===== config.mk =====
export PLATFORM = ihp-sg13g2
export DESIGN_NAME = alien_calc_seq
export DESIGN_NICKNAME = d
export VERILOG_FILES = /design/src/rtl/alien_calc_seq.sv
export SDC_FILE = /design/constraint.sdc
export NUM_CORES = 1
export LEC_CHECK = 0
export BUFFER_PORTS_ARGS = -buffer_cell sg13g2_buf_2
export CAP_MARGIN = 10
export CORE_MARGIN = 25
export CORE_UTILIZATION = 45
export CTS_CLUSTER_SIZE = 8
export DETAILED_ROUTE_END_ITERATION = 7
export PLACE_DENSITY_LB_ADDON = 0.15
export SETUP_SLACK_MARGIN = 0.15
export SYNTH_ARGS = -nofsm -noshare
export SYNTH_HDL_FRONTEND = slang
export SYNTH_SLANG_ARGS = --single-unit

===== constraint.sdc =====
create_clock -name clk -period 2.15 [get_ports clk]
set_input_delay 0.1075 -clock clk [delete_from_list [all_inputs] [get_ports clk]]
set_output_delay 0.1075 -clock clk [all_outputs]
set_load 0.05 [all_outputs]

===== src/rtl/alien_calc_seq.sv =====
// Sequential sign-magnitude calculator (add/sub/shift-add mul/restoring div)
// with double-dabble BCD conversion and a multiplexed 7-segment display driver.
module alien_calc_seq #(
    parameter int WIDTH       = 4,
    parameter int DIGITS      = 8,
    parameter int REFRESH_DIV = 100000
) (
    input  logic                 clk,
    input  logic                 rst_calculator_n,
    input  logic                 start,
    input  logic [WIDTH-1:0]     sw_val1,
    input  logic [WIDTH-1:0]     sw_val2,
    input  logic                 sw_sign1,
    input  logic                 sw_sign2,
    input  logic [1:0]           sw_op,
    output logic                 busy,
    output logic                 done,
    output logic                 div_by_zero,
    output logic                 res_sign,
    output logic [2*WIDTH-1:0]   res_mag,
    output logic [WIDTH-1:0]     rem_mag,
    output logic [7:0]           seg_out,
    output logic [DIGITS-1:0]    digit_en
);

    localparam int RW    = 2 * WIDTH;
    localparam int CNT_W = $clog2(RW + 1);
    localparam int IDX_W = (DIGITS > 1) ? $clog2(DIGITS) : 1;
    localparam int REF_W = (REFRESH_DIV > 1) ? $clog2(REFRESH_DIV) : 1;
    localparam int BCD_W = 4 * DIGITS;

    localparam logic [1:0] OP_ADD = 2'b00;
    localparam logic [1:0] OP_SUB = 2'b01;
    localparam logic [1:0] OP_MUL = 2'b10;

    typedef enum logic [1:0] {
        IDLE,
        EXEC,
        CONV,
        DONE
    } state_t;

    state_t state;
    state_t state_next;

    logic [WIDTH-1:0] a_mag;
    logic [WIDTH-1:0] b_mag;
    logic             a_sign;
    logic             b_sign;
    logic [1:0]       op;
    logic [CNT_W-1:0] cnt;

    logic [RW-1:0]    prod;
    logic [WIDTH-1:0] quo;
    logic [WIDTH-1:0] rem_w;

    logic [RW-1:0]    bin;
    logic [BCD_W-1:0] bcd;
    logic [RW-1:0]    work_mag;
    logic             work_sign;
    logic [WIDTH-1:0] work_rem;
    logic             work_dbz;
    logic [BCD_W-1:0] disp_bcd;

    logic [WIDTH:0]   mul_upper;
    logic [RW-1:0]    prod_step;
    logic [WIDTH:0]   div_trial;
    logic             div_ge;
    logic [WIDTH-1:0] quo_step;
    logic [WIDTH-1:0] rem_step;
    logic [WIDTH:0]   addsub_mag;
    logic             addsub_sign;

    logic             exec_last;
    logic [RW-1:0]    exec_mag;
    logic             exec_sign;
    logic [WIDTH-1:0] exec_rem;
    logic             exec_dbz;
    logic             conv_last;

    logic [BCD_W-1:0] bcd_adj;
    logic [BCD_W-1:0] bcd_step;

    logic [REF_W-1:0] ref_cnt;
    logic [IDX_W-1:0] scan_idx;
    logic [IDX_W-1:0] msd;
    logic [3:0]       cur_digit;

    always_ff @(posedge clk or negedge rst_calculator_n) begin
        if (!rst_calculator_n) begin
            state <= IDLE;
        end else begin
            state <= state_next;
        end
    end

    always_comb begin
        state_next = state;
        busy       = 1'b0;
        done       = 1'b0;
        case (state)
            IDLE: begin
                if (start) begin
                    state_next = EXEC;
                end
            end
            EXEC: begin
                busy = 1'b1;
                if (exec_last) begin
                    state_next = CONV;
                end
            end
            CONV: begin
                busy = 1'b1;
                if (conv_last) begin
                    state_next = DONE;
                end
            end
            default: begin
                done       = 1'b1;
                state_next = IDLE;
            end
        endcase
    end

    // One iteration of each multi-cycle algorithm plus the single-cycle add/sub result.
    always_comb begin
        mul_upper = {1'b0, prod[RW-1:WIDTH]} + (prod[0] ? {1'b0, a_mag} : '0);
        prod_step = {mul_upper, prod[WIDTH-1:1]};

        div_trial = {rem_w, quo[WIDTH-1]};
        div_ge    = (div_trial >= {1'b0, b_mag});
        rem_step  = div_ge ? WIDTH'(div_trial - {1'b0, b_mag}) : div_trial[WIDTH-1:0];
        quo_step  = {quo[WIDTH-2:0], div_ge};

        if (a_sign == b_sign) begin
            addsub_mag  = {1'b0, a_mag} + {1'b0, b_mag};
            addsub_sign = a_sign;
        end else if (a_mag >= b_mag) begin
            addsub_mag  = {1'b0, a_mag - b_mag};
            addsub_sign = a_sign;
        end else begin
            addsub_mag  = {1'b0, b_mag - a_mag};
            addsub_sign = b_sign;
        end
    end

    always_comb begin
        exec_last = 1'b0;
        exec_mag  = '0;
        exec_sign = 1'b0;
        exec_rem  = '0;
        exec_dbz  = 1'b0;
        case (op)
            OP_ADD, OP_SUB: begin
                exec_last = 1'b1;
                exec_mag  = RW'(addsub_mag);
                exec_sign = addsub_sign;
            end
            OP_MUL: begin
                exec_last = (cnt == CNT_W'(WIDTH - 1));
                exec_mag  = prod_step;
                exec_sign = a_sign ^ b_sign;
            end
            default: begin
                if (b_mag == '0) begin
                    exec_last = 1'b1;
                    exec_dbz  = 1'b1;
                end else begin
                    exec_last = (cnt == CNT_W'(WIDTH - 1));
                    exec_mag  = RW'(quo_step);
                    exec_rem  = rem_step;
                    exec_sign = a_sign ^ b_sign;
                end
            end
        endcase
        if (exec_mag == '0) begin
            exec_sign = 1'b0;
        end
    end

    // Double-dabble: correct every nibble >= 5 before shifting the next binary bit in.
    always_comb begin
        bcd_adj = bcd;
        for (int i = 0; i < DIGITS; i++) begin
            if (bcd[4*i +: 4] >= 4'd5) begin
                bcd_adj[4*i +: 4] = bcd[4*i +: 4] + 4'd3;
            end
        end
        bcd_step  = BCD_W'({bcd_adj, bin[RW-1]});
        conv_last = (cnt == CNT_W'(RW - 1));
    end

    always_ff @(posedge clk or negedge rst_calculator_n) begin
        if (!rst_calculator_n) begin
            a_mag       <= '0;
            b_mag       <= '0;
            a_sign      <= 1'b0;
            b_sign      <= 1'b0;
            op          <= '0;
            cnt         <= '0;
            prod        <= '0;
            quo         <= '0;
            rem_w       <= '0;
            bin         <= '0;
            bcd         <= '0;
            work_mag    <= '0;
            work_sign   <= 1'b0;
            work_rem    <= '0;
            work_dbz    <= 1'b0;
            disp_bcd    <= '0;
            res_sign    <= 1'b0;
            res_mag     <= '0;
            rem_mag     <= '0;
            div_by_zero <= 1'b0;
        end else begin
            case (state)
                IDLE: begin
                    if (start) begin
                        a_mag       <= sw_val1;
                        b_mag       <= sw_val2;
                        a_sign      <= sw_sign1;
                        b_sign      <= sw_sign2 ^ (sw_op == OP_SUB);
                        op          <= sw_op;
                        prod        <= {{WIDTH{1'b0}}, sw_val2};
                        quo         <= sw_val1;
                        rem_w       <= '0;
                        cnt         <= '0;
                        div_by_zero <= 1'b0;
                    end
                end
                EXEC: begin
                    prod  <= prod_step;
                    quo   <= quo_step;
                    rem_w <= rem_step;
                    cnt   <= cnt + CNT_W'(1);
                    if (exec_last) begin
                        cnt       <= '0;
                        bin       <= exec_mag;
                        bcd       <= '0;
                        work_mag  <= exec_mag;
                        work_sign <= exec_sign;
                        work_rem  <= exec_rem;
                        work_dbz  <= exec_dbz;
                    end
                end
                CONV: begin
                    bcd <= bcd_step;
                    bin <= {bin[RW-2:0], 1'b0};
                    cnt <= cnt + CNT_W'(1);
                    // Publish everything on the same edge so DONE sees a coherent result.
                    if (conv_last) begin
                        cnt         <= '0;
                        disp_bcd    <= bcd_step;
                        res_mag     <= work_mag;
                        res_sign    <= work_sign;
                        rem_mag     <= work_rem;
                        div_by_zero <= work_dbz;
                    end
                end
                default: begin
                end
            endcase
        end
    end

    always_ff @(posedge clk or negedge rst_calculator_n) begin
        if (!rst_calculator_n) begin
            ref_cnt  <= '0;
            scan_idx <= '0;
        end else if (ref_cnt == REF_W'(REFRESH_DIV - 1)) begin
            ref_cnt  <= '0;
            scan_idx <= (scan_idx == IDX_W'(DIGITS - 1)) ? '0 : scan_idx + IDX_W'(1);
        end else begin
            ref_cnt <= ref_cnt + REF_W'(1);
        end
    end

    function automatic logic [7:0] seg_code(input logic [3:0] d);
        case (d)
            4'd0:    seg_code = 8'hC0;
            4'd1:    seg_code = 8'hF9;
            4'd2:    seg_code = 8'hA4;
            4'd3:    seg_code = 8'hB0;
            4'd4:    seg_code = 8'h99;
            4'd5:    seg_code = 8'h92;
            4'd6:    seg_code = 8'h82;
            4'd7:    seg_code = 8'hF8;
            4'd8:    seg_code = 8'h80;
            4'd9:    seg_code = 8'h90;
            default: seg_code = 8'hFF;
        endcase
    endfunction

    // Digits above the most significant nonzero one are blank; the minus sign takes the first blank.
    always_comb begin
        msd       = '0;
        cur_digit = '0;
        for (int i = 0; i < DIGITS; i++) begin
            if (disp_bcd[4*i +: 4] != 4'd0) begin
                msd = IDX_W'(i);
            end
            if (scan_idx == IDX_W'(i)) begin
                cur_digit = disp_bcd[4*i +: 4];
            end
        end

        seg_out = 8'hFF;
        if (div_by_zero) begin
            if (scan_idx == '0) begin
                seg_out = 8'h86;
            end
        end else if (scan_idx == '0 || scan_idx <= msd) begin
            seg_out = seg_code(cur_digit);
        end else if (res_sign && scan_idx == msd + IDX_W'(1)) begin
            seg_out = 8'hBF;
        end

        digit_en = ~(DIGITS'(1) << scan_idx);
    end

endmodule

Word-level counts from Yosys, hierarchy flattened
Memories as Yosys holds them, arrays and structs flattened.
Cells that the tools add are included.
{"block": "classes", "add_sub_neg": 17, "magnitude_cmp": 11, "eq_ne": 20, "shifts": 1, "mux": 68, "bitwise_logic": 3, "reduce_logical": 30}
{"operator": "$mux W4", "count": 25}
{"operator": "$pmux W32 S2", "count": 1}
{"operator": "$pmux W8 S2", "count": 3}
{"operator": "$ge A4 B3 Y1 const B", "count": 8}
{"operator": "$mux W32", "count": 1}
{"operator": "$mux W8", "count": 4}
{"operator": "$add A4 B2 Y4 const B", "count": 7}
{"operator": "$reduce_bool A4 Y1", "count": 7}
{"operator": "$mux W3", "count": 7}
{"operator": "$add A17 B1 Y17 const B", "count": 1}
{"operator": "$eq A17 B17 Y1 const B", "count": 1}
{"operator": "$mux W17", "count": 1}
{"operator": "$pmux W4 S2", "count": 2}
{"operator": "$mux W7", "count": 2}
{"operator": "$eq A3 B3 Y1 const B", "count": 4}
{"operator": "$mux W1", "count": 12}
{"operator": "$pmux W4 S3", "count": 1}
{"operator": "$reduce_and A2 Y1", "count": 6}
{"operator": "$sub A4 B4 Y4", "count": 3}
{"operator": "$add A4 B4 Y5", "count": 2}
{"operator": "$logic_not A8 Y1", "count": 1}
{"operator": "$mux W2", "count": 4}
{"operator": "$not A8 Y8", "count": 1}
{"operator": "$shl A1 B3 Y8 const A", "count": 1}
{"operator": "other kinds (29)", "count": 45}
{"block": "word_totals", "ff_bits": 154, "romBits": 112, "out_inout_bits": 32, "n_memories": 1}
{"memory": "(no name shown)", "depth": 16, "word_bits": 7, "read_ports": 1, "rd_ports_with_merged_regs": 0, "write_ports": 0, "line_no": "280", "source": "case (d)"}

Depth between registers and ports, before layout
{"block": "logic_depth", "depth_word": 14, "ltp_mapped": 11}

Least setup slack after synthesis
No wires, ideal clock.
{"block": "synth_path", "path_type": "reg2out", "from": "register scan_idx[2]", "to": "output port seg_out[3]", "arrival_time_ps": 1503, "required_time_ps": 2043, "slack_ps": 539, "stages_incl_launch_ff": 12, "path_buffers": 3, "cell_sequence": "dfrbpq_1 -> buf_4 -> mux2_1 -> mux4_1 -> a221oi_1 -> buf_2 -> and2_1 -> buf_1 -> nand2b_1 -> a21oi_1 -> a21oi_1 -> a21oi_1"}
{"block": "synth_via", "elab_chain_cells": 12}
{"item": "from (decl)", "line_no": "85", "source": "logic [IDX_W-1:0] scan_idx;"}
{"item": "from (signal assigned)", "line_no": "273", "source": "scan_idx <= (scan_idx == IDX_W'(DIGITS - 1)) ? '0 : scan_idx + IDX_W'(1);"}
{"item": "$logic_not A3 Y1", "line_no": "303, 310, 313"}
{"item": "$mux W4 (8 in a row)", "line_no": "303", "source": "if (scan_idx == IDX_W'(i)) begin"}
{"item": "$mem_v2 Z16 W7"}
{"item": "$mux W8", "line_no": "313", "source": "end else if (scan_idx == '0 || scan_idx <= msd) begin"}
{"item": "$mux W8 (*)", "line_no": "309", "source": "if (div_by_zero) begin"}
{"item": "to (decl)", "line_no": "22", "source": "output logic [7:0] seg_out,"}
Mark *: on every way between the ends. The rest lies on a longest branch, timed or not.

Worst setup path after layout
{"block": "layout_path", "from": "register scan_idx[2]", "to": "output port seg_out[6]"}
Same word-level chain as after synthesis.

==> flow_summary.toml <==
[setup_path]
crit_path_frequent_cell = "a221oi_1"
crit_arrival_ns = 1.76
max_stage_delay_ns = 0.23
crit_chain = "mux2_1, mux4_1, a221oi_1, and2_2, inv_1, a22oi_1, a221oi_1, a21o_1, buf_4"
rr_endpoint = "work_sign"
reg2regPathDepth = 8
reg2reg_slack_ns = 0.33
reg2reg_from = "a_mag[1]"
crit_fanout = 8
crit_path_top_delay_cell = "dfrbpq_2"
cp-start-kind = "register"
required_ns = 2.04
endpoint_kind = "output pin"
path_class = "register to output pin"

[clock_tree]
clk_pin_slew_ns = 0.03
cts_tree = "built"
cts_sinks = 154
cts_buffers = 49
root_buffer = "buf_8"
h-tree-depth = 5
cts_buffer_depth = 3
insertion_delay_ns = 0.37

[timing]
period_minus_slack_ns = 1.867
skew_ns = 0.004719
worstMarginPinSlew_ns = 0.3503
maxSlewViolCount = 0
relSlewSlack_pct = 86.03
finalCritPeriodShare_pct = 86.84
setup-violations-final = 0
fmax_mhz = 535.6
rsz0062_at_grt = "false"
hold_violations = 0
setup_tns_ns = 0
fanout_violations = 1

[synthesis]
syn_area_per_cell_um2 = 16.06
synth_seq_area_share_pct = 48.64
synth_cell_types = 36
synth_top_cell_area_share_pct = 48.64
syn-cell-area_mm2 = 0.01551
syn_nets = 981
synth_top_cells_by_area = "dfrbpq_1, o21ai_1, nand2_1, mux2_1, a21oi_1"
yosys.area.top_type = "dfrbpq_1"
yosys_warnings = 1
syn_inst = 966
ys_ff_latch = 154
synth_ff_type = "dfrbpq_1"

[routing]
wl_metal2_um = 15200
drtIter0Drc = 347
drt-vias-per-instance = 6.463
wl_metal3_um = 13170
wirelength_um = 29120
drc = 0
routedWlPerCell_um = 26.64
ant_nets = 0
wl_metal4_um = 742
num_vias = 7064
firstDrtPassIters = 4

[layout]
final_nets = 1104
syn2layout_area_growth_pct = 14.07
drive_above_1_share_pct = 11.80
final_cells = 1093
n_antenna_cell = 0

[power]
peakVddDrop_uv = 14220
power_density_mw_per_mm2 = 663.5
p_leak_nw = 1099

[grt]
grt_usage_pct = 7.039
overflow = 0
grt_max_degree = 17
antenna_found_initial = 0
grt_pass1_vias = 7206
grt_pass1_wl_um = 46030

[floorplan]
die_width_um = 235.7
die_y_um = 235.7
initial_core_util_pct = 46.26
io-pin-count = 47
num_rows = 48
die_area_mm2 = 0.05554
fp.coreArea_mm2 = 0.03353
nWellTaps = 0

[flow_run]
cap_viol_max_count = 0

[place]
post-place-cells = 1016
portBuffers = 45
gp_congestion = 0.5009
dp_hpwl_um = 21670

[worst_hold_path]
hold_path.class = "primary input to async pin"

[status]
violations = "max-fanout violations"
outcome = "finished, violations left"
-- per-stage QoR --
| stage | worst slack [ns] | total power (W) | hold WS (ns) | cell area (µm²) | utilization [%] |
|---|---|---|---|---|---|
| after global placement | 0.3371 | 0.008507 | 0.2739 | 15790 | 47.08 |
| final | 0.2829 | 0.01174 | 0.1418 | 17690 | 52.77 |
| after floorplan | 0.5394 | 0.007670 | 0.2031 | 15510 | - |
| after global routing | 0.1425 | 0.01235 | 0.1459 | 17690 | 52.77 |
| after CTS | 0.09753 | 0.01174 | 0.1391 | 17590 | 52.45 |
| after detailed placement | 0.3277 | 0.008506 | 0.2658 | 15790 | 47.08 |
-- placed cells by master, fill, tap and decap left out, drive strengths merged, types with 13 or more instances in the layout --
master / synthesis / layout
a21o: 22 / 22
a21oi: 69 / 69
a22oi: 34 / 34
and2: 18 / 18
buf: 79 / 187
dfrbpq: 154 / 154
dlygate4sd3: 0 / 13
inv: 47 / 53
mux2: 37 / 37
nand2: 105 / 105
nand2b: 24 / 24
nand3: 27 / 27
nor2: 80 / 80
nor2b: 15 / 15
nor3: 34 / 34
nor4: 16 / 16
o21ai: 119 / 119
xnor2: 33 / 33
xor2: 13 / 13
-- layout make-up --
cell class / instances / area (µm²)
fill: 1883 / 15840
clock buffer: 49 / 1504
clock inverter: 6 / 32.66
timing repair buffer: 151 / 1357
multi-input combinational: 685 / 6982
tie: 1 / 7.258
sequential: 154 / 7550
inverter: 47 / 261.3
-- logic make-up (layout without fill, tap and decap cells) --
logic type | Yosys count | in the layout | synth area share, %
buffers and inverters | 126 | 253 | 6.574
AOI/OAI and AO/OA | 255 | 255 | 16.21
other | 1 | 1 | 0.04679
muxes | 42 | 42 | 5.557
DFF | 154 | 154 | 48.64
and+or+nand+nor | 342 | 342 | 18.67
xor gates and xnor gates | 46 | 46 | 4.305
-- cell usage after synthesis, types with 2 or more instances --
cell type    n
nand2b_1    23
nand3_1     27
and4_1       6
buf_4        6
a21o_1      22
nor2_1      80
buf_8        7
a22oi_1     34
and2_1      16
inv_2        2
nor4_1      14
buf_2       16
nor3_1      33
nand4_1      3
a21oi_1     69
and2_2       2
nor4_2       2
a221oi_1    11
xor2_1      13
dfrbpq_1   154
mux2_1      37
nor2b_1     15
or2_1        8
inv_1       45
and3_1       3
nand2_1    105
mux4_1       5
xnor2_1     33
buf_1       50
o21ai_1    119
-- report_power, final --
part | switching (W) | internal, W
clock network | 0.000971 | 0.00221
logic | 0.00208 | 0.00124
registers | 0.000427 | 0.00481
total | 0.00348 | 0.00826
-- sequential cells by signal, summed over array words and instances (netlist names), 8 cells and up --
name and count:
res_mag 8, prod 8, work_mag 8, disp_bcd 32, bcd 32, bin 8, ref_cnt 17
-- what timing repair did --
action / in CTS / in global routing
pin swaps: 0 / 1
setup buffers: 2 / 7
endpoints found under the hold margin: 21 / 0
setup endpoints to repair: 6 / 5
hold buffers: 13 / 0
gates resized for setup: 8 / 13
-- metal layers --
metal   up-vias  part of all wire, %  GRT usage (%)
Metal5        -                    0              0
Metal4        0                  2.5              0
Metal3      115                   45          11.63
Metal2     3245                   52          17.07
Metal1     3704                    -              -
-- how the worst max path moves through the flow --
stage	to	cells past startpoint	start
after floorplan	seg_out[3]	11	scan_idx[2]
after global placement	work_sign	8	b_mag[2]
after detailed placement	seg_out[6]	10	scan_idx[0]
after CTS	seg_out[6]	9	disp_bcd[25]
after global routing	seg_out[5]	9	scan_idx[2]
final	seg_out[6]	9	scan_idx[2]
-- critical path: cells and delay by family (launching register included) --
family / cells / cell delay, ns
flip-flops: 1 / 0.23
multiplexers: 2 / 0.37
AND/OR/NAND/NOR: 1 / 0.18
buffers and inverters: 2 / 0.17
AO/OA/AOI/OAI: 4 / 0.45
(Power assumes the default switching activity.)
